This run uses the ASAP7 PDK with modified .lib files. The gates' delay, capacitance and power values were changed, so the results differ from those of the original ASAP7. The other PDK files (.lef, .gds, wire RC) are unchanged.

### src/rtl/uart_pkg.sv
`default_nettype none
// ============================================================================
// Module      : uart_pkg
// Description : Shared types and constants for the 8N1 UART transceiver.
// Revision    : 1.0 - initial release
// ============================================================================
package uart_pkg;

  localparam int DATA_BITS    = 8;
  localparam int DEF_CLK_FREQ = 27_000_000;
  localparam int DEF_BAUD     = 115_200;

  typedef enum logic [1:0] {
    S_IDLE  = 2'd0,
    S_START = 2'd1,
    S_DATA  = 2'd2,
    S_STOP  = 2'd3
  } uart_state_e;

  function automatic int clks_per_bit(input int clk_freq, input int baud);
    return clk_freq / baud;
  endfunction

endpackage
`default_nettype wire

### src/rtl/uart_rx_core.sv
`default_nettype none
// ============================================================================
// Module      : uart_rx_core
// Description : 8N1 receiver with 2-flop input synchronizer and centre
//               sampling. UART_FRAME_ERR_EN adds the o_frame_err pulse.
// Revision    : 1.0 - initial release
// ============================================================================
module uart_rx_core
  import uart_pkg::*;
#(
  parameter int CLKS_PER_BIT = clks_per_bit(DEF_CLK_FREQ, DEF_BAUD)
) (
  input  logic                 clk,
  input  logic                 rst,
  input  logic                 i_rxd,
  output logic [DATA_BITS-1:0] o_data,
  output logic                 o_ready
`ifdef UART_FRAME_ERR_EN
  ,
  output logic                 o_frame_err
`endif
);

  localparam int CNT_W = (CLKS_PER_BIT > 1) ? $clog2(CLKS_PER_BIT) : 1;
  localparam int IDX_W = $clog2(DATA_BITS);
  localparam logic [CNT_W-1:0] C_CNT_LAST = CNT_W'(CLKS_PER_BIT - 1);
  localparam logic [CNT_W-1:0] C_CNT_HALF = CNT_W'(CLKS_PER_BIT / 2 - 1);
  localparam logic [IDX_W-1:0] C_IDX_LAST = IDX_W'(DATA_BITS - 1);

  logic                 rxd_meta_q, rxd_sync_q;
  uart_state_e          state_q, state_d;
  logic [CNT_W-1:0]     cnt_q, cnt_d;
  logic [IDX_W-1:0]     idx_q, idx_d;
  logic [DATA_BITS-1:0] shift_q, shift_d;
  logic [DATA_BITS-1:0] data_q, data_d;
  logic                 ready_q, ready_d;
  logic                 wait_high_q, wait_high_d;
  logic                 bit_done;

  assign bit_done = (cnt_q == C_CNT_LAST);

  always_ff @(posedge clk) begin
    if (rst) begin
      rxd_meta_q  <= 1'b1;
      rxd_sync_q  <= 1'b1;
      state_q     <= S_IDLE;
      cnt_q       <= '0;
      idx_q       <= '0;
      shift_q     <= '0;
      data_q      <= '0;
      ready_q     <= 1'b0;
      wait_high_q <= 1'b0;
    end else begin
      rxd_meta_q  <= i_rxd;
      rxd_sync_q  <= rxd_meta_q;
      state_q     <= state_d;
      cnt_q       <= cnt_d;
      idx_q       <= idx_d;
      shift_q     <= shift_d;
      data_q      <= data_d;
      ready_q     <= ready_d;
      wait_high_q <= wait_high_d;
    end
  end

  always_comb begin
    state_d     = state_q;
    cnt_d       = cnt_q;
    idx_d       = idx_q;
    shift_d     = shift_q;
    data_d      = data_q;
    ready_d     = 1'b0;
    wait_high_d = wait_high_q;
    case (state_q)
      S_IDLE: begin
        cnt_d       = '0;
        idx_d       = '0;
        wait_high_d = 1'b0;
        if (!rxd_sync_q) begin
          state_d = S_START;
        end
      end
      S_START: begin
        cnt_d = cnt_q + 1'b1;
        if (cnt_q == C_CNT_HALF) begin
          cnt_d   = '0;
          state_d = rxd_sync_q ? S_IDLE : S_DATA;
        end
      end
      S_DATA: begin
        cnt_d = cnt_q + 1'b1;
        if (bit_done) begin
          cnt_d   = '0;
          shift_d = {rxd_sync_q, shift_q[DATA_BITS-1:1]};
          idx_d   = idx_q + 1'b1;
          if (idx_q == C_IDX_LAST) begin
            state_d = S_STOP;
          end
        end
      end
      S_STOP: begin
        // After a framing error the FSM parks here until the line is idle again.
        if (wait_high_q) begin
          if (rxd_sync_q) begin
            wait_high_d = 1'b0;
            state_d     = S_IDLE;
          end
        end else begin
          cnt_d = cnt_q + 1'b1;
          if (bit_done) begin
            cnt_d = '0;
            if (rxd_sync_q) begin
              data_d  = shift_q;
              ready_d = 1'b1;
              state_d = S_IDLE;
            end else begin
              wait_high_d = 1'b1;
            end
          end
        end
      end
      default: state_d = S_IDLE;
    endcase
  end

  assign o_data  = data_q;
  assign o_ready = ready_q;

`ifdef UART_FRAME_ERR_EN
  logic frame_err_q;
  logic frame_err_d;

  assign frame_err_d = (state_q == S_STOP) && !wait_high_q && bit_done && !rxd_sync_q;

  always_ff @(posedge clk) begin
    if (rst) begin
      frame_err_q <= 1'b0;
    end else begin
      frame_err_q <= frame_err_d;
    end
  end

  assign o_frame_err = frame_err_q;
`endif

endmodule
`default_nettype wire

### src/rtl/uart_tx_core.sv
`default_nettype none
// ============================================================================
// Module      : uart_tx_core
// Description : 8N1 transmitter; latches a byte in IDLE and shifts it out
//               LSB first with start and stop bits on a registered TXD.
// Revision    : 1.0 - initial release
// ============================================================================
module uart_tx_core
  import uart_pkg::*;
#(
  parameter int CLKS_PER_BIT = clks_per_bit(DEF_CLK_FREQ, DEF_BAUD)
) (
  input  logic                 clk,
  input  logic                 rst,
  input  logic [DATA_BITS-1:0] i_data,
  input  logic                 i_data_ready,
  output logic                 o_txd,
  output logic                 o_idle
);

  localparam int CNT_W = (CLKS_PER_BIT > 1) ? $clog2(CLKS_PER_BIT) : 1;
  localparam int IDX_W = $clog2(DATA_BITS);
  localparam logic [CNT_W-1:0] C_CNT_LAST = CNT_W'(CLKS_PER_BIT - 1);
  localparam logic [IDX_W-1:0] C_IDX_LAST = IDX_W'(DATA_BITS - 1);

  uart_state_e          state_q, state_d;
  logic [CNT_W-1:0]     cnt_q, cnt_d;
  logic [IDX_W-1:0]     idx_q, idx_d;
  logic [DATA_BITS-1:0] shift_q, shift_d;
  logic                 txd_q, txd_d;
  logic                 idle_q, idle_d;
  logic                 bit_done;

  assign bit_done = (cnt_q == C_CNT_LAST);

  always_ff @(posedge clk) begin
    if (rst) begin
      state_q <= S_IDLE;
      cnt_q   <= '0;
      idx_q   <= '0;
      shift_q <= '0;
      txd_q   <= 1'b1;
      idle_q  <= 1'b1;
    end else begin
      state_q <= state_d;
      cnt_q   <= cnt_d;
      idx_q   <= idx_d;
      shift_q <= shift_d;
      txd_q   <= txd_d;
      idle_q  <= idle_d;
    end
  end

  // TXD and TX_IDLE are computed one step ahead so both outputs come straight from flops.
  always_comb begin
    state_d = state_q;
    cnt_d   = cnt_q;
    idx_d   = idx_q;
    shift_d = shift_q;
    txd_d   = txd_q;
    idle_d  = idle_q;
    case (state_q)
      S_IDLE: begin
        cnt_d  = '0;
        idx_d  = '0;
        txd_d  = 1'b1;
        idle_d = 1'b1;
        if (i_data_ready) begin
          shift_d = i_data;
          txd_d   = 1'b0;
          idle_d  = 1'b0;
          state_d = S_START;
        end
      end
      S_START: begin
        cnt_d = cnt_q + 1'b1;
        if (bit_done) begin
          cnt_d   = '0;
          txd_d   = shift_q[0];
          state_d = S_DATA;
        end
      end
      S_DATA: begin
        cnt_d = cnt_q + 1'b1;
        if (bit_done) begin
          cnt_d = '0;
          idx_d = idx_q + 1'b1;
          if (idx_q == C_IDX_LAST) begin
            txd_d   = 1'b1;
            state_d = S_STOP;
          end else begin
            shift_d = shift_q >> 1;
            txd_d   = shift_q[1];
          end
        end
      end
      S_STOP: begin
        cnt_d = cnt_q + 1'b1;
        if (bit_done) begin
          cnt_d   = '0;
          idle_d  = 1'b1;
          state_d = S_IDLE;
        end
      end
      default: state_d = S_IDLE;
    endcase
  end

  assign o_txd  = txd_q;
  assign o_idle = idle_q;

endmodule
`default_nettype wire

### src/rtl/uart_transceiver.sv
`default_nettype none
// ============================================================================
// Module      : uart_transceiver
// Description : Full-duplex 8N1 UART built from independent TX and RX cores.
//               Define UART_FRAME_ERR_EN to expose the RX_FRAME_ERR port.
// Revision    : 1.0 - initial release
// ============================================================================
module uart_transceiver
  import uart_pkg::*;
#(
  parameter int CLK_FREQ     = DEF_CLK_FREQ,
  parameter int BAUD         = DEF_BAUD,
  parameter int CLKS_PER_BIT = clks_per_bit(CLK_FREQ, BAUD)
) (
  input  logic                 CLK,
  input  logic                 RST,
  input  logic [DATA_BITS-1:0] TX_DATA,
  input  logic                 TX_DATA_READY,
  output logic                 TXD,
  output logic                 TX_IDLE,
  input  logic                 RXD,
  output logic [DATA_BITS-1:0] RX_DATA,
  output logic                 RXD_READY
`ifdef UART_FRAME_ERR_EN
  ,
  output logic                 RX_FRAME_ERR
`endif
);

  uart_tx_core #(
    .CLKS_PER_BIT (CLKS_PER_BIT)
  ) u_tx (
    .clk          (CLK),
    .rst          (RST),
    .i_data       (TX_DATA),
    .i_data_ready (TX_DATA_READY),
    .o_txd        (TXD),
    .o_idle       (TX_IDLE)
  );

  uart_rx_core #(
    .CLKS_PER_BIT (CLKS_PER_BIT)
  ) u_rx (
    .clk          (CLK),
    .rst          (RST),
    .i_rxd        (RXD),
    .o_data       (RX_DATA),
    .o_ready      (RXD_READY)
`ifdef UART_FRAME_ERR_EN
    ,
    .o_frame_err  (RX_FRAME_ERR)
`endif
  );

endmodule
`default_nettype wire

### config.mk
export PLATFORM = asap7
export DESIGN_NAME = uart_transceiver
export DESIGN_NICKNAME = d
export VERILOG_FILES = /design/src/rtl/uart_pkg.sv /design/src/rtl/uart_rx_core.sv /design/src/rtl/uart_tx_core.sv /design/src/rtl/uart_transceiver.sv
export SDC_FILE = /design/constraint.sdc
export NUM_CORES = 1
export LEC_CHECK = 0
export BUFFER_PORTS_ARGS = -buffer_cell BUFx2_ASAP7_75t_R
export CORE_MARGIN = 1
export CORE_UTILIZATION = 45
export CORNER = WC
export CTS_CLUSTER_DIAMETER = 5
export DETAILED_ROUTE_END_ITERATION = 10
export GPL_ROUTABILITY_DRIVEN = 0
export MAX_ROUTING_LAYER = M5
export PLACE_DENSITY = 0.69
export SETUP_SLACK_MARGIN = 30.0
export SYNTH_ARGS = -nofsm -noshare
export SYNTH_HDL_FRONTEND = slang
export SYNTH_SLANG_ARGS = --single-unit
export WC_NLDM_LIB_FILES = /design/modified/asap7sc7p5t_AO_RVT_SS_nldm_211120.lib /design/modified/asap7sc7p5t_INVBUF_RVT_SS_nldm_220122.lib /design/modified/asap7sc7p5t_OA_RVT_SS_nldm_211120.lib /design/modified/asap7sc7p5t_SIMPLE_RVT_SS_nldm_211120.lib /design/modified/asap7sc7p5t_SEQ_RVT_SS_nldm_220123.lib
### constraint.sdc
# times in ps, capacitances in fF
create_clock -name CLK -period 410 [get_ports CLK]
set_clock_uncertainty 10 [all_clocks]
set_input_delay 41 -clock CLK [delete_from_list [all_inputs] [get_ports CLK]]
set_output_delay 41 -clock CLK [all_outputs]
set_load 5 [all_outputs]
### asap7_excerpts/config.mk
# Excerpt of asap7/config.mk
# A value set with ?= is a default, which the design's own settings replace.
export DONT_USE_CELLS          = *x1p*_ASAP7* *xp*_ASAP7*
export DONT_USE_CELLS          += SDF* ICG*
export PLACE_DENSITY ?= 0.60
export MIN_ROUTING_LAYER       ?= M2
export MIN_CLK_ROUTING_LAYER   ?= M4
export MAX_ROUTING_LAYER       ?= M7
### asap7_excerpts/tech.lef
# Excerpt of asap7/lef/asap7_tech_1x_201209.lef
LAYER M1
  TYPE ROUTING ;
  DIRECTION VERTICAL ;
  PITCH 0.036 ;
  WIDTH 0.018 ;
END M1
LAYER M2
  TYPE ROUTING ;
  DIRECTION HORIZONTAL ;
  WIDTH 0.018 ;
  PITCH 0.045 0.036 ;
END M2
LAYER M3
  TYPE ROUTING ;
  DIRECTION VERTICAL ;
  PITCH 0.036 ;
  WIDTH 0.018 ;
END M3
LAYER M4
  TYPE ROUTING ;
  DIRECTION HORIZONTAL ;
  PITCH 0.048 ;
  WIDTH 0.024 ;
END M4
LAYER M5
  TYPE ROUTING ;
  DIRECTION VERTICAL ;
  PITCH 0.048 ;
  WIDTH 0.024 ;
END M5
LAYER M6
  TYPE ROUTING ;
  DIRECTION HORIZONTAL ;
  PITCH 0.064 ;
  WIDTH 0.032 ;
END M6
LAYER M7
  TYPE ROUTING ;
  DIRECTION VERTICAL ;
  PITCH 0.064 ;
  WIDTH 0.032 ;
  TYPE ROUTING ;
  DIRECTION VERTICAL ;
END M7
# Excerpt of asap7/lef/asap7sc7p5t_28_R_1x_220121a.lef
SITE asap7sc7p5t
  CLASS CORE ;
  SIZE 0.054 BY 0.270 ;
END asap7sc7p5t
### asap7_excerpts/setRC.tcl
# Excerpt of asap7/setRC.tcl
# kohm/um and fF/um, for estimates until the routed wires are extracted.
set_layer_rc -layer M2 -resistance 4.62311E-02 -capacitance 1.84542E-01
set_layer_rc -layer M3 -resistance 3.63251E-02 -capacitance 1.53955E-01
set_layer_rc -layer M4 -resistance 2.03083E-02 -capacitance 1.89434E-01
set_layer_rc -layer M5 -resistance 1.93005E-02 -capacitance 1.71593E-01
set_layer_rc -layer M6 -resistance 1.18619E-02 -capacitance 1.76146E-01
set_layer_rc -layer M7 -resistance 1.25311E-02 -capacitance 1.47030E-01
set_wire_rc -signal -resistance 3.23151E-02 -capacitance 1.73323E-01
set_wire_rc -clock -resistance 5.13971E-02 -capacitance 1.44549E-01
### asap7_excerpts/modified/cells.lib
/* Modified .lib (not the original ASAP7 values) */
/* Excerpt of the modified library that the flow read. Cells: for some kinds of gate, the type with
   the most total area after synthesis (run 1). It also covers part of the worst setup path after
   synthesis (run 1). Delay tables are given for some arcs of that path, cut to the rows and columns
   near its slews and loads. Where several tables fit an arc's edges, the slowest sets its delay;
   tables that set no delay on this path are left out. Further tables are examples, with their first
   few index points only. All files have the units and conditions of the first. Other cells,
   attributes and tables are omitted. */
/* /design/modified/asap7sc7p5t_AO_RVT_SS_nldm_211120.lib (modified) */
library (asap7sc7p5t_AO_RVT_SS_nldm_211120) {
  delay_model : table_lookup;
  capacitive_load_unit (1,ff);
  leakage_power_unit : "1pW";
  time_unit : "1ps";
  voltage_unit : "1V";
  input_threshold_pct_fall : 50;
  input_threshold_pct_rise : 50;
  nom_voltage : 0.63;
  output_threshold_pct_fall : 50;
  output_threshold_pct_rise : 50;
  slew_lower_threshold_pct_fall : 10;
  slew_lower_threshold_pct_rise : 10;
  slew_upper_threshold_pct_fall : 90;
  slew_upper_threshold_pct_rise : 90;
  lu_table_template (delay_template_7x7_x1) {
    variable_1 : input_net_transition;
    variable_2 : total_output_net_capacitance;
  }
  cell (AOI211x1_ASAP7_75t_R) {
    area : 0.17496;
    leakage_power () {
      value : 1473.67;
    }
    pin (Y) {
      direction : output;
      function : "(!A1 * !B * !C) + (!A2 * !B * !C)";
      max_capacitance : 46.08;
      timing () {
        related_pin : "A1";
        timing_sense : negative_unate;
        timing_type : combinational;
        cell_rise (delay_template_7x7_x1) {
          index_1 ("5, 10, 20");
          index_2 ("0.72, 1.44, 2.88");
          values ( \
            "17.2832, 23.3176, 35.3357", \
            "18.5081, 24.5473, 36.5739", \
            "20.4548, 26.5318, 38.5656" \
          );
        }
      }
    }
    pin (A1) {
      direction : input;
      capacitance : 0.517297;
    }
    pin (A2) {
      direction : input;
      capacitance : 0.573146;
    }
    pin (B) {
      direction : input;
      capacitance : 0.557679;
    }
    pin (C) {
      direction : input;
      capacitance : 0.614998;
    }
  }
}
/* /design/modified/asap7sc7p5t_INVBUF_RVT_SS_nldm_220122.lib (modified) */
library (asap7sc7p5t_INVBUF_RVT_SS_nldm_211120) {
  lu_table_template (delay_template_7x7_x1) {
    variable_1 : input_net_transition;
    variable_2 : total_output_net_capacitance;
  }
  cell (BUFx6f_ASAP7_75t_R) {
    area : 0.1458;
    leakage_power () {
      value : 8316.83;
    }
    pin (Y) {
      direction : output;
      function : "A";
      max_capacitance : 184.32;
      timing () {
        related_pin : "A";
        timing_sense : positive_unate;
        timing_type : combinational;
        cell_rise (delay_template_7x7_x1) {
          index_1 ("5, 10, 20, 40");
          index_2 ("2.88, 5.76");
          values ( \
            "13.9628, 16.5385", \
            "15.2561, 17.8756", \
            "17.7414, 20.2956", \
            "22.2219, 24.7599" \
          );
        }
      }
    }
    pin (A) {
      direction : input;
      capacitance : 0.962546;
    }
  }
  cell (INVx1_ASAP7_75t_R) {
    area : 0.04374;
    leakage_power () {
      value : 1173.88;
    }
    pin (Y) {
      direction : output;
      function : "!A";
      max_capacitance : 46.08;
      timing () {
        related_pin : "A";
        timing_sense : negative_unate;
        timing_type : combinational;
        cell_fall (delay_template_7x7_x1) {
          index_1 ("40, 80");
          index_2 ("0.72, 1.44");
          values ( \
            "13.8314, 18.1208", \
            "18.6529, 24.8363" \
          );
        }
      }
    }
    pin (A) {
      direction : input;
      capacitance : 0.474588;
    }
  }
}
/* /design/modified/asap7sc7p5t_OA_RVT_SS_nldm_211120.lib (modified) */
library (asap7sc7p5t_OA_RVT_SS_nldm_211120) {
  lu_table_template (delay_template_7x7_x1) {
    variable_1 : input_net_transition;
    variable_2 : total_output_net_capacitance;
  }
  power_lut_template (power_template_7x7_x1) {
    variable_1 : input_transition_time;
    variable_2 : total_output_net_capacitance;
  }
  cell (OA211x2_ASAP7_75t_R) {
    area : 0.11664;
    leakage_power () {
      value : 1997.8;
    }
    pin (Y) {
      direction : output;
      function : "(A1 * B * C) + (A2 * B * C)";
      max_capacitance : 92.16;
      timing () {
        related_pin : "B";
        timing_sense : positive_unate;
        timing_type : combinational;
        when : "(A1 * !A2 * C)";
        cell_rise (delay_template_7x7_x1) {
          index_1 ("10, 20");
          index_2 ("1.44, 2.88, 5.76");
          values ( \
            "37.4409, 43.5067, 53.6755", \
            "39.8984, 45.9581, 56.1224" \
          );
        }
      }
      internal_power () {
        related_pin : "C";
        when : "(!A1 * A2 * B)";
        rise_power (power_template_7x7_x1) {
          index_1 ("5, 10, 20");
          index_2 ("1.44, 2.88, 5.76");
          values ( \
            "0.14132, 0.145023, 0.150289", \
            "0.140655, 0.14437, 0.149684", \
            "0.139485, 0.143495, 0.148735" \
          );
        }
      }
    }
    pin (A1) {
      direction : input;
      capacitance : 0.38464;
    }
    pin (A2) {
      direction : input;
      capacitance : 0.409193;
    }
    pin (B) {
      direction : input;
      capacitance : 0.310201;
    }
    pin (C) {
      direction : input;
      capacitance : 0.318883;
    }
  }
}
/* /design/modified/asap7sc7p5t_SIMPLE_RVT_SS_nldm_211120.lib (modified) */
library (asap7sc7p5t_SIMPLE_RVT_SS_nldm_211120) {
  lu_table_template (delay_template_7x7_x1) {
    variable_1 : input_net_transition;
    variable_2 : total_output_net_capacitance;
  }
  power_lut_template (power_template_7x7_x1) {
    variable_1 : input_transition_time;
    variable_2 : total_output_net_capacitance;
  }
  cell (AND4x1_ASAP7_75t_R) {
    area : 0.10206;
    leakage_power () {
      value : 1300.4;
    }
    pin (Y) {
      direction : output;
      function : "(A * B * C * D)";
      max_capacitance : 46.08;
      timing () {
        related_pin : "A";
        timing_sense : positive_unate;
        timing_type : combinational;
        cell_rise (delay_template_7x7_x1) {
          index_1 ("5, 10");
          index_2 ("0.72, 1.44, 2.88");
          values ( \
            "33.6971, 39.2996, 48.8068", \
            "34.5902, 40.1728, 49.609" \
          );
        }
      }
    }
    pin (A) {
      direction : input;
      capacitance : 0.553061;
    }
    pin (B) {
      direction : input;
      capacitance : 0.510941;
    }
    pin (C) {
      direction : input;
      capacitance : 0.507309;
    }
    pin (D) {
      direction : input;
      capacitance : 0.526481;
    }
  }
  cell (MAJx2_ASAP7_75t_R) {
    area : 0.13122;
    leakage_power () {
      value : 3659.28;
    }
    pin (Y) {
      direction : output;
      function : "(A * B) + (A * C) + (B * C)";
      max_capacitance : 92.16;
      timing () {
        related_pin : "A";
        timing_sense : positive_unate;
        timing_type : combinational;
        cell_rise (delay_template_7x7_x1) {
          index_1 ("5, 10, 20");
          index_2 ("1.44, 2.88");
          values ( \
            "27.5877, 32.7116", \
            "28.9148, 34.0244", \
            "31.6963, 36.7946" \
          );
        }
      }
    }
    pin (A) {
      direction : input;
      capacitance : 0.383557;
    }
    pin (B) {
      direction : input;
      capacitance : 0.721899;
    }
    pin (C) {
      direction : input;
      capacitance : 0.609008;
    }
  }
  cell (NAND2x1_ASAP7_75t_R) {
    area : 0.08748;
    leakage_power () {
      value : 1519.65;
    }
    pin (Y) {
      direction : output;
      function : "(!A) + (!B)";
      max_capacitance : 46.08;
      timing () {
        related_pin : "B";
        timing_sense : negative_unate;
        timing_type : combinational;
        cell_rise (delay_template_7x7_x1) {
          index_1 ("10, 20, 40");
          index_2 ("0.72, 1.44");
          values ( \
            "8.09744, 10.9697", \
            "10.1778, 12.9454", \
            "13.4012, 17.0449" \
          );
        }
      }
      internal_power () {
        related_pin : "B";
        rise_power (power_template_7x7_x1) {
          index_1 ("5, 10");
          index_2 ("0.72, 1.44");
          values ( \
            "0.164124, 0.169258", \
            "0.157384, 0.163811" \
          );
        }
      }
    }
    pin (A) {
      direction : input;
      capacitance : 0.619682;
    }
    pin (B) {
      direction : input;
      capacitance : 0.619377;
    }
  }
  cell (NOR2x1_ASAP7_75t_R) {
    area : 0.08748;
    leakage_power () {
      value : 1893.54;
    }
    pin (Y) {
      direction : output;
      function : "(!A * !B)";
      max_capacitance : 46.08;
      timing () {
        related_pin : "A";
        timing_sense : negative_unate;
        timing_type : combinational;
        cell_rise (delay_template_7x7_x1) {
          index_1 ("5, 10");
          index_2 ("0.72, 1.44, 2.88");
          values ( \
            "12.4108, 16.5494, 24.7362", \
            "13.8634, 18.0326, 26.2531" \
          );
        }
      }
    }
    pin (A) {
      direction : input;
      capacitance : 0.667546;
    }
    pin (B) {
      direction : input;
      capacitance : 0.678514;
    }
  }
  cell (OR3x1_ASAP7_75t_R) {
    area : 0.08748;
    leakage_power () {
      value : 1129.64;
    }
    pin (Y) {
      direction : output;
      function : "(A) + (B) + (C)";
      max_capacitance : 46.08;
    }
    pin (A) {
      direction : input;
      capacitance : 0.499753;
    }
    pin (B) {
      direction : input;
      capacitance : 0.464922;
    }
    pin (C) {
      direction : input;
      capacitance : 0.465396;
    }
  }
  cell (OR3x2_ASAP7_75t_R) {
    area : 0.10206;
    pin (Y) {
      direction : output;
      function : "(A) + (B) + (C)";
      max_capacitance : 92.16;
      timing () {
        related_pin : "A";
        timing_sense : positive_unate;
        timing_type : combinational;
        cell_fall (delay_template_7x7_x1) {
          index_1 ("20, 40");
          index_2 ("1.44, 2.88, 5.76");
          values ( \
            "54.0732, 60.5037, 70.6478", \
            "59.2447, 65.664, 75.7995" \
          );
        }
      }
    }
    pin (A) {
      direction : input;
      capacitance : 0.500263;
    }
    pin (B) {
      direction : input;
      capacitance : 0.462972;
    }
    pin (C) {
      direction : input;
      capacitance : 0.489849;
    }
  }
  cell (OR4x2_ASAP7_75t_R) {
    area : 0.11664;
    pin (Y) {
      direction : output;
      function : "(A) + (B) + (C) + (D)";
      max_capacitance : 92.16;
      timing () {
        related_pin : "D";
        timing_sense : positive_unate;
        timing_type : combinational;
        cell_fall (delay_template_7x7_x1) {
          index_1 ("5, 10, 20");
          index_2 ("1.44, 2.88, 5.76");
          values ( \
            "70.5259, 77.8506, 89.2676", \
            "71.624, 78.9648, 90.3774", \
            "73.4772, 80.8113, 92.2387" \
          );
        }
      }
    }
    pin (A) {
      direction : input;
      capacitance : 0.502689;
    }
    pin (B) {
      direction : input;
      capacitance : 0.462069;
    }
    pin (C) {
      direction : input;
      capacitance : 0.45991;
    }
    pin (D) {
      direction : input;
      capacitance : 0.476189;
    }
  }
  cell (XOR2x2_ASAP7_75t_R) {
    area : 0.16038;
    leakage_power () {
      value : 6188.08;
    }
    pin (Y) {
      direction : output;
      function : "(A * !B) + (!A * B)";
      max_capacitance : 92.16;
      timing () {
        related_pin : "A";
        timing_sense : positive_unate;
        timing_type : combinational;
        when : "!B";
        cell_rise (delay_template_7x7_x1) {
          index_1 ("5, 10");
          index_2 ("1.44, 2.88");
          values ( \
            "18.4661, 21.8792", \
            "19.2803, 22.6862" \
          );
        }
      }
    }
    pin (A) {
      direction : input;
      capacitance : 0.652386;
    }
    pin (B) {
      direction : input;
      capacitance : 0.69389;
    }
  }
}
/* /design/modified/asap7sc7p5t_SEQ_RVT_SS_nldm_220123.lib (modified) */
library (asap7sc7p5t_SEQ_RVT_SS_nldm_220123) {
  lu_table_template (delay_template_7x7) {
    variable_1 : input_net_transition;
    variable_2 : total_output_net_capacitance;
  }
  power_lut_template (passive_power_template_7x1) {
    variable_1 : input_transition_time;
  }
  cell (DFFHQNx1_ASAP7_75t_R) {
    area : 0.2916;
    leakage_power () {
      value : 3242.69;
    }
    pin (QN) {
      direction : output;
      function : "IQN";
      max_capacitance : 46.08;
      timing () {
        related_pin : "CLK";
        timing_sense : non_unate;
        timing_type : rising_edge;
        cell_rise (delay_template_7x7) {
          index_1 ("5, 10, 20");
          index_2 ("2.88, 5.76");
          values ( \
            "65.8946, 81.5169", \
            "67.2323, 82.8519", \
            "69.9486, 85.5743" \
          );
        }
      }
    }
    pin (CLK) {
      direction : input;
      capacitance : 0.330512;
      internal_power () {
        when : "(!D * !QN)";
        fall_power (passive_power_template_7x1) {
          index_1 ("5, 10");
          values ( \
            "0.47838, 0.476151" \
          );
        }
      }
    }
    pin (D) {
      direction : input;
      capacitance : 0.388297;
    }
    ff (IQN,IQNN) {
      clocked_on : "CLK";
      next_state : "!D";
    }
  }
}
# results with the modified .lib
== The excerpt's cells in the synthesized netlist (run 1) ==
{| class="wikitable"
|+ Cells by type
! cell !! number !! area of all instances (um^2)
|-
| DFFHQNx1 || 56 || 16.330
|-
| NAND2x1 || 43 || 3.762
|-
| OA211x2 || 25 || 2.916
|-
| BUFx6f || 19 || 2.770
|-
| INVx1 || 42 || 1.837
|-
| OR3x1 || 19 || 1.662
|-
| AND4x1 || 13 || 1.327
|-
| AOI211x1 || 7 || 1.225
|-
| NOR2x1 || 9 || 0.787
|-
| XOR2x2 || 4 || 0.642
|-
| OR4x2 || 3 || 0.350
|-
| OR3x2 || 2 || 0.204
|-
| MAJx2 || 1 || 0.131
|-
| other types (18) || 105 || 10.235
|-
| all cells || 348 || 44.177
|}

== Slew, load and delay along the worst setup path after synthesis (run 1) ==
OpenSTA, ideal clock, no wires.

* Path type: reg2reg
* Launch clock arrival: 0.0 ps

{| class="wikitable"
|+ Arc by arc
! cell !! timing arc !! edges !! slew at the input (ps) !! fanout !! load capacitance (fF) !! cell delay (ps) !! arrival at the output (ps)
|-
| DFFHQNx1 || CLK -> QN || rise -> rise || 0.0 || 7 || 3.82 || 69.6 || 69.6
|-
| INVx1 || A -> Y || rise -> fall || 52.8 || 1 || 0.48 || 13.7 || 83.3
|-
| OR4x2 || D -> Y || fall -> fall || 14.0 || 5 || 2.76 || 79.1 || 162.4
|-
| OR3x2 || A -> Y || fall -> fall || 35.4 || 7 || 4.68 || 70.8 || 233.2
|-
| BUFx6f || A -> Y || fall -> fall || 39.7 || 10 || 4.51 || 25.5 || 258.8
|-
| NAND2x1 || B -> Y || fall -> rise || 10.6 || 1 || 0.31 || 6.6 || 265.3
|-
| OA211x2 || B -> Y || rise -> rise || 10.8 || 1 || 0.96 || 35.6 || 301.0
|-
| BUFx6f || A -> Y || rise -> rise || 17.9 || 1 || 0.39 || 15.0 || 316.0
|}

* Arrival: 316.0 ps
* Data required time: 380.7 ps
* Setup slack: 64.7 ps

# results with the modified .lib
==> results of run 1 <==
-- layout by cell type (no fill, tap or decap), types with 9 or more instances in the layout --
cell	count
OR3x1	19
NAND2x1	43
NOR2x1	9
BUFx2	29
OA211x2	25
AND2x2	9
OR2x2	9
AND3x1	14
INVx1	42
AO21x1	13
DFFHQNx1	56
AND4x1	13
-- layout make-up --
cell class | count | area, um2
Clock buffer | 7 | 0.642
Fill cell | 486 | 51.1
Inverter | 42 | 1.84
Multi-Input combinational cell | 212 | 21.8
Sequential cell | 56 | 16.3
Tap cell | 72 | 2.10
Timing Repair Buffer | 29 | 2.20
-- power by group through the flow --
stage	sequential [W]	clock, W	combinational (W)
global route	0.000139	0.0000476	0.0000166
CTS	0.000139	0.0000446	0.0000158
finish	0.000139	0.0000434	0.0000156
global placement	0.000145	0	0.0000155
detailed placement	0.000145	0	0.0000156
floorplan	0.000144	0	0.0000140
-- flip-flops by register name, summed over array words and instances, names as in the netlist --
signal,cells
u_rx.cnt_q,8
u_rx.idx_q,3
u_rx.o_data,8
u_rx.o_ready,1
u_rx.rxd_meta_q,1
u_rx.rxd_sync_q,1
u_rx.shift_q,8
u_rx.state_q,2
u_rx.wait_high_q,1
u_tx.cnt_q,8
u_tx.idx_q,3
u_tx.o_idle,1
u_tx.o_txd,1
u_tx.shift_q,8
u_tx.state_q,2
-- cells by family after synthesis --
family,Yosys count
AO/OA/AOI/OAI,68
adder cells (fa/ha/maj),1
AND/OR/NAND/NOR,137
flip-flops,56
buffers and inverters,80
XOR/XNOR,6
-- per-stage QoR --
step	instance area [um2]	setup slack (ps)	hold slack (ps)	power, W	cells
2_1_floorplan	44.2	64.7	33.5	0.000158	348
3_3_place_gp	44.2	63.3	36.4	0.000160	410
3_5_place_dp	44.2	58.6	36.0	0.000160	410
4_1_cts	44.9	58.0	5.89	0.000200	418
5_1_grt	44.9	48.5	2.95	0.000204	418
6_report	44.9	57.1	6.95	0.000198	418
-- routing by layer --
layer,vias to the layer above,global-route usage
M1,1164,-
M2,1448,0.138
M3,75,0.118
M4,21,0.0176
M5,0,0.0186
M6,0,-
M7,-,-
-- worst max-delay path: cells and delay by family, from the launching register on --
family | cells | cell delay (ps)
AND/OR/NAND/NOR | 4 | 215
flip-flops | 1 | 89
XOR/XNOR | 1 | 29
-- worst min-delay path by stage --
stage / start / cells after the start / endpoint
2_1_floorplan: u_rx.rxd_meta_q$_SDFF_PP1_ / 1 / u_rx.rxd_sync_q$_SDFF_PP1_
3_3_place_gp: u_rx.rxd_meta_q$_SDFF_PP1_ / 1 / u_rx.rxd_sync_q$_SDFF_PP1_
3_5_place_dp: u_rx.rxd_meta_q$_SDFF_PP1_ / 1 / u_rx.rxd_sync_q$_SDFF_PP1_
4_1_cts: RXD / 2 / u_rx.rxd_meta_q$_SDFF_PP1_
5_1_grt: RXD / 2 / u_rx.rxd_meta_q$_SDFF_PP1_
6_report: RXD / 2 / u_rx.rxd_meta_q$_SDFF_PP1_
==> metrics.md, run 1 <==
| Metric | Value |
|---|---|
| NumNets Final | 358 |
| Worst R2R Start | u_rx.cnt_q[0]$_SDFFE_PP0P_ |
| CP startpoint | u_rx.cnt_q[0]$_SDFFE_PP0P_ |
| Seq/Total Area, Yosys | 0.370 |
| CP Class | register to register |
| Async S/R FF share, synth | 0 |
| Rel. slew slack | 0.716 |
| Final Hold Viols | 0 |
| Setup repair bufs after CTS | 0 |
| Crit end category | register |
| Syn-to-layout area delta | 1.72% |
| Num CTS Buffers | 5 |
| RSZ-0062 raised after global routing | false |
| Clock Latency Late Sink | 53 ps |
| Wl on M2 | 274 um |
| Initial drt markers | 120 |
| Crit Reg-Reg Endpoint | u_rx.cnt_q[7]$_SDFFE_PP0P_ |
| CP required | 443 ps |
| Largest family of logic cells by synthesized area | simple AND/OR/NAND/NOR gates |
| TNS Setup | 0 ps |
| Mapped Area | 44.2 um2 |
| Simple-gate share of the synthesized area | 0.291 |
| Top Metal Used | M5 |
| M4 WL | 33 um |
| PwrDens | 4410 mW/mm2 |
| Seq cells post-synth | 56 |
| Chip Height | 11.9 um |
| Mapped Nets | 360 |
| Chip Width | 11.9 um |
| Comb power frac | 0.079 |
| WL final | 636 um |
| R2R setup slack | 57 ps |
| Post-CTS Hold Buffers | 1 |
| Largest area contributor in the netlist | DFFHQNx1 |
| IO buf count | 22 |
| DR pass1 iterations | 4 |
| Worst hold path class | primary input to register |
| Fmax | 2.83 GHz |
| Final Setup Violations | 0 |
| Cell count of the worst reg-to-reg path | 5 |
| Synth Area per Inst | 0.127 um2 |
| Pleak | 640 nW |
| NetSw | 0.0000404 W |
| Final core area utilization | 0.468 |
| Flop pwr share | 0.702 |
| Diodes inserted | 0 |
| Slowest stage delay, CP | 89 ps |
| Most frequent cell after synthesis | DFFHQNx1 |
| Top-level port count | 23 |
| Crit start category | register |
| Internal Pwr Total | 0.000157 W |
| Clock sink count | 56 |
| CP max FO | 9 |
| # DRC | 0 |
| Pin count of the biggest net entering global routing | 20 |
| Clock-pin slew on the worst setup and hold paths | 40 ps |
| Peak supply drop | 1560 uV |
| Critical path arrival | 386 ps |
| Adder-cell area share of the yosys netlist | 0.00297 |
| Worst-margin pin slew | 90.9 ps |
| Compound-Gate Fraction of Synth Area | 0.179 |
| Main flop type after synthesis | DFFHQNx1 |
| Post-cts gate resize count | 0 |
| Syn Inst Count | 348 |
| Clock Tree Buf Depth | 2 |
| Post-synthesis xor/xnor area fraction | 0.0218 |
| Total vias in the final route | 2708 |
| Switching fraction of total power | 0.204 |
| Final Cycle Share | 0.861 |
| Starting density of the core | 0.460 |
| Outcome | complete, no violations |
| Final min period | 353 ps |
| Yosys warns | 1 |
| Most frequent cell on the critical path | OR3x1 |
| Max Slew Vio Count | 0 |
| MaxCap Viol Count | 0 |
| Clk root buf | BUFx2 |
| Drt via density | 6.48 |
| CP cell instances | OR3x1, OR3x1, OR4x1, XOR2x2, AND2x2 |
| TritonCTS clock tree | done |
| Post-route ant nets | 0 |
| Drt wl/cell | 1.52 um |
| Number of global-route vias before repair | 2579 |
| Crit-path slowest cell | DFFHQNx1 |
| Fraction of layout cells with a size suffix above 1 | 0.289 |
| Site Rows | 36 |
| Synth cell count leaders | DFFHQNx1, NAND2x1, INVx1, OA211x2 |
| Netlist cell types | 31 |
| Global-route wire length before repair | 1130 um |
| DIE AREA | 142 um2 |
| Yosys top cell area share | 0.370 |
| CTS H-tree lvls | 2 |
| Routed wl M3 | 313 um |
| Area of the core | 96.1 um2 |
| Gr ovfl total | 0 |
| Post-DP HPWL | 455 um |
| Top cells by area in the synthesized netlist | DFFHQNx1, NAND2x1, OA211x2, BUFx6f, INVx1 |
| End point of the critical path | u_rx.cnt_q[7]$_SDFFE_PP0P_ |
| GRT Util Overall | 0.0781 |
| Clk network pwr share | 0.219 |
Power figures use the tool's default switching activity.
==> inputs of run 2 (changes only) <==
Settings changed: BUFFER_PORTS_ARGS -buffer_cell BUFx2_ASAP7_75t_R to unset, CAP_MARGIN set to 25, DONT_BUFFER_PORTS set to 1, PLACE_DENSITY 0.69 to 0.67.
# results with the modified .lib
==> metrics.md, run 2 (same netlist as run 1, synthesis figures left out) <==
| Metric | Value |
|---|---|
| Post-route ant nets | 0 (unchanged) |
| Crit start category | register (unchanged) |
| Dpl cell area | 42.6 um2 (was 44.2 um2) |
| Clock Tree Buf Depth | 2 (unchanged) |
| Post-DP HPWL | 469 um (was 455 um) |
| NumNets Final | 341 (was 358) |
| Pin count of the biggest net entering global routing | 22 (was 20) |
| Pleak | 614 nW (was 640 nW) |
| # DRC | 0 (unchanged) |
| Critical path arrival | 386 ps (about the same) |
| CP required | 444 ps (was 443 ps) |
| GRT Util Overall | 0.0800 (was 0.0781) |
| Fmax | 2.84 GHz (was 2.83 GHz) |
| Initial drt markers | 84 (was 120) |
| IO buf count | 0 (was 22) |
| Final min period | 352 ps (was 353 ps) |
| Commonest non-fill, non-tap cell in the layout | DFFHQNx1 (unchanged) |
| Fraction of layout cells with a size suffix above 1 | 0.255 (was 0.289) |
| WL final | 678 um (was 636 um) |
| Gr ovfl total | 0 (unchanged) |
| Chip Width | 11.9 um (unchanged) |
| Worst hold path class | primary input to register (unchanged) |
| Post-cts gate resize count | 0 (unchanged) |
| Clock sink count | 56 (unchanged) |
| Num CTS Buffers | 5 (unchanged) |
| CP max FO | 9 (unchanged) |
| Crit end category | register (unchanged) |
| Outcome | complete, no violations (unchanged) |
| Drt via density | 6.73 (was 6.48) |
| Starting density of the core | 0.460 (unchanged) |
| MaxCap Viol Count | 0 (unchanged) |
| Final Cycle Share | 0.857 (was 0.861) |
| RSZ-0062 raised after global routing | false (unchanged) |
| Drt wl/cell | 1.69 um (was 1.52 um) |
| CP Class | register to register (unchanged) |
| Clock Latency Late Sink | 58 ps (was 53 ps) |
| Diodes inserted | 0 (unchanged) |
| Max Slew Vio Count | 0 (unchanged) |
| PwrDens | 4750 mW/mm2 (was 4410 mW/mm2) |
| TNS Setup | 0 ps (unchanged) |
| Final Setup Violations | 0 (unchanged) |
| Syn-to-layout area delta | 0.199% (was 1.72%) |
| Peak supply drop | 1250 uV (was 1560 uV) |
| Chip Height | 11.9 um (unchanged) |
| Clk root buf | BUFx2 (unchanged) |
| Top-level port count | 23 (unchanged) |
| Rel. slew slack | 0.707 (was 0.716) |
| Number of global-route vias before repair | 2564 (was 2579) |
| Total vias in the final route | 2707 (was 2708) |
| CTS H-tree lvls | 2 (unchanged) |
| Final Hold Viols | 0 (unchanged) |
| Area of the core | 96.1 um2 (unchanged) |
| TritonCTS clock tree | done (unchanged) |
| Commonest non-fill, non-tap cells in the layout | DFFHQNx1, NAND2x1, INVx1, OA211x2, OR3x1 (was DFFHQNx1, NAND2x1, INVx1, BUFx2, OA211x2) |
| DIE AREA | 142 um2 (unchanged) |
| Worst-margin pin slew | 93.9 ps (was 90.9 ps) |
| Design area | 44.3 um2 (was 44.9 um2) |
| Site Rows | 36 (unchanged) |
| Global-route wire length before repair | 1150 um (was 1130 um) |
| DR pass1 iterations | 2 (was 4) |
| Clock-pin slew on the worst setup and hold paths | 52 ps (was 40 ps) |
==> run 2: changes by cell type in the layout (fill, tap and decap cells not counted), sizes merged <==
cell,delta
BUF,-18
CKINVDC,+1
INV,+1
==> run 2: power breakdown <==
part | switching, W | total (W) | internal, W
Sequential | 0.00000185 | 0.000139 | 0.000137
Clock | 0.0000357 | 0.0000566 | 0.0000208
Combinational | 0.00000778 | 0.0000145 | 0.00000628
Total | 0.0000454 | 0.000210 | 0.000164
==> run 2: worst paths after layout <==
check / slack (ps) / from / cells after the start / to
worst max-delay path: 58 / u_rx.cnt_q[0]$_SDFFE_PP0P_ / 5 / u_rx.cnt_q[7]$_SDFFE_PP0P_
worst min-delay path: 1 / RST / 2 / u_tx.shift_q[3]$_SDFFE_PP0P_
worst max register to register: 58 / u_rx.cnt_q[0]$_SDFFE_PP0P_ / 5 / u_rx.cnt_q[7]$_SDFFE_PP0P_
worst min register to register: 31 / u_rx.rxd_meta_q$_SDFF_PP1_ / 1 / u_rx.rxd_sync_q$_SDFF_PP1_
==> run 2: layout make-up <==
cell class / count / area [um2]
fillers: 493 / 51.8
multi-input cells: 212 / 21.8
flip-flops and latches: 56 / 16.3
well taps: 72 / 2.10
inverters: 42 / 1.84
repair buffers: 12 / 0.962
clock buffers: 6 / 0.802
clock inverters: 2 / 0.408
==> run 2: routing by layer <==
| layer | part of all wire | track usage | up-vias | routed length, um |
|---|---|---|---|---|
| M1 | - | - | 1131 | - |
| M2 | 0.42 | 0.138 | 1452 | 283 |
| M3 | 0.50 | 0.125 | 107 | 337 |
| M4 | 0.056 | 0.0159 | 17 | 38 |
| M5 | 0.027 | 0.0195 | 0 | 18 |
| M6 | 0 | - | 0 | 0 |
| M7 | 0 | - | - | 0 |
==> run 2: stage by stage <==
step / cells / setup WS [ps] / util / hold slack (ps) / power, W
global route: 402 / 46.9 / 0.461 / 2.24 / 0.000216
floorplan: 348 / 64.7 / - / 33.5 / 0.000158
detailed placement: 388 / 58.7 / 0.444 / 28.7 / 0.000158
finish: 402 / 58.5 / 0.461 / 1.03 / 0.000210
CTS: 401 / 59.1 / 0.460 / 1.62 / 0.000212
global placement: 388 / 63.0 / 0.444 / 28.6 / 0.000158
==> run 2: repair_timing <==
| item | 4_1_cts | 5_1_grt |
|---|---|---|
| setup buffers | 0 | 0 |
| endpoints found under the hold margin | 13 | 1 |
| hold buffers | 5 | 1 |
==> run 2: critical path: stages (launching register included) <==
cell      delay (ps)
DFFHQNx1          90
OR3x1             64
OR3x1             64
OR4x1             63
XOR2x2            29
AND2x2            21
==> inputs of run 3 (changes only) <==
Settings changed: CAP_MARGIN 25 to 20, CELL_PAD_IN_SITES_DETAIL_PLACEMENT set to 1, CELL_PAD_IN_SITES_GLOBAL_PLACEMENT set to 1, PLACE_DENSITY 0.67 to 0.79.
# results with the modified .lib
==> metrics.md, run 3 (same netlist as run 1, synthesis figures left out) <==
| Metric | Value |
|---|---|
| Outcome | complete, no violations (unchanged) |
| Area of the core | 96.1 um2 (unchanged) |
| Crit end category | register (unchanged) |
| Post-cts gate resize count | 0 (unchanged) |
| Worst hold path class | primary input to register (unchanged) |
| CP required | 446 ps (was 444 ps) |
| GRT Util Overall | 0.0840 (was 0.0800) |
| Chip Width | 11.9 um (unchanged) |
| Top-level port count | 23 (unchanged) |
| Peak supply drop | 1290 uV (was 1250 uV) |
| Final min period | 355 ps (was 352 ps) |
| RSZ-0062 raised after global routing | false (unchanged) |
| Commonest non-fill, non-tap cell in the layout | DFFHQNx1 (unchanged) |
| Pleak | 607 nW (was 614 nW) |
| Rel. slew slack | 0.713 (was 0.707) |
| Starting density of the core | 0.460 (unchanged) |
| Commonest non-fill, non-tap cells in the layout | DFFHQNx1, NAND2x1, INVx1, OA211x2, OR3x1 (unchanged) |
| CP startpoint | u_rx.cnt_q[0]$_SDFFE_PP0P_ (unchanged) |
| Fmax | 2.81 GHz (was 2.84 GHz) |
| CP Class | register to register (unchanged) |
| Inst Count DP | 389 (was 388) |
| TritonCTS clock tree | done (unchanged) |
| Clock Latency Late Sink | 56 ps (was 58 ps) |
| Syn-to-layout area delta | -0.758% (was 0.199%) |
| Register area | 16.3 um2 (unchanged) |
| CP max FO | 9 (unchanged) |
| Clk root buf | BUFx2 (unchanged) |
| Crit start category | register (unchanged) |
| Gr ovfl total | 0 (unchanged) |
| Drt via density | 6.76 (was 6.73) |
| Critical path arrival | 391 ps (was 386 ps) |
| WL final | 705 um (was 678 um) |
| Final Hold Viols | 0 (unchanged) |
| Worst R2R Start | u_rx.cnt_q[0]$_SDFFE_PP0P_ (unchanged) |
| CTS H-tree lvls | 2 (unchanged) |
| Clock-pin slew on the worst setup and hold paths | 48 ps (was 52 ps) |
| Setup repair bufs after CTS | 0 (unchanged) |
| NumNets Final | 341 (unchanged) |
| IO buf count | 0 (unchanged) |
| Final Setup Violations | 0 (unchanged) |
| Max Slew Vio Count | 0 (unchanged) |
| TNS Setup | 0 ps (unchanged) |
| Diodes inserted | 0 (unchanged) |
| MaxCap Viol Count | 0 (unchanged) |
| Global-route wire length before repair | 1200 um (was 1150 um) |
| Post-DP HPWL | 505 um (was 469 um) |
| Multi-input logic area | 21.8 um2 (unchanged) |
| PwrDens | 4610 mW/mm2 (was 4750 mW/mm2) |
| Chip Height | 11.9 um (unchanged) |
| Fraction of layout cells with a size suffix above 1 | 0.255 (unchanged) |
| Number of global-route vias before repair | 2690 (was 2564) |
| Post-route ant nets | 0 (unchanged) |
| Worst-margin pin slew | 92.0 ps (was 93.9 ps) |
| Pin count of the biggest net entering global routing | 23 (was 22) |
| Site Rows | 36 (unchanged) |
| # DRC | 0 (unchanged) |
| Hold wc startpoint | RST (unchanged) |
| Final cell count without fillers | 402 (unchanged) |
| Final core area utilization | 0.456 (was 0.461) |
| DR pass1 iterations | 3 (was 2) |
| Total vias in the final route | 2716 (was 2707) |
| DIE AREA | 142 um2 (unchanged) |
| Clock Tree Buf Depth | 2 (unchanged) |
| Num CTS Buffers | 5 (unchanged) |
| Final Cycle Share | 0.867 (was 0.857) |
| Fill cells | 630 (was 493) |
| Initial drt markers | 115 (was 84) |
| Clock sink count | 56 (unchanged) |
| Drt wl/cell | 1.75 um (was 1.69 um) |
==> run 3: routing by layer <==
layer	global-route usage	routed length, um
M7	-	0
M6	-	0
M5	0.0186	15
M4	0.0176	34
M3	0.129	348
M2	0.148	307
==> run 3: repair_timing <==
action,4_1_cts,5_1_grt
hold endpoints to repair,13,1
hold buffers,4,1
endpoints found under the setup margin,0,0
==> run 3: worst max-delay path, cell delays in order, from the launching register on <==
cell and delay [ps]:
DFFHQNx1 90, OR3x1 65, OR3x1 64, OR4x1 65, XOR2x2 29, AND2x2 22
==> run 3: worst paths after layout <==
kind                                end  slack [ps]  depth (start not counted)
min          u_rx.idx_q[0]$_SDFFE_PP0P_         0.7                          2
min reg2reg  u_rx.rxd_sync_q$_SDFF_PP1_          35                          1
max reg2reg  u_rx.cnt_q[7]$_SDFFE_PP0P_          55                          5
max          u_rx.cnt_q[7]$_SDFFE_PP0P_          55                          5
==> run 3: per-stage QoR <==
step	hold WS (ps)	worst slack [ps]	total power (W)	instance area (um2)
2_1_floorplan	33.5	64.7	0.000158	44.2
3_3_place_gp	29.5	63.3	0.000158	42.7
3_5_place_dp	29.3	57.1	0.000158	42.7
4_1_cts	0.982	55.1	0.000203	43.8
5_1_grt	0.125	43.7	0.000208	43.8
6_report	0.692	54.7	0.000202	43.8
==> run 3: power by group <==
part	total (W)	internal (W)	switching, W
logic	0.0000147	0.00000631	0.00000791
registers	0.000139	0.000137	0.00000171
clock network	0.0000483	0.0000135	0.0000348
total	0.000202	0.000157	0.0000445
==> run 3: final cells by class <==
cell class / count / share of cell area
tap: 72 / 0.0479
inverter: 42 / 0.0419
clock inverter: 2 / 0.00466
multi-input combinational: 212 / 0.498
sequential: 56 / 0.372
timing repair buffer: 12 / 0.0223
clock buffer: 6 / 0.0130
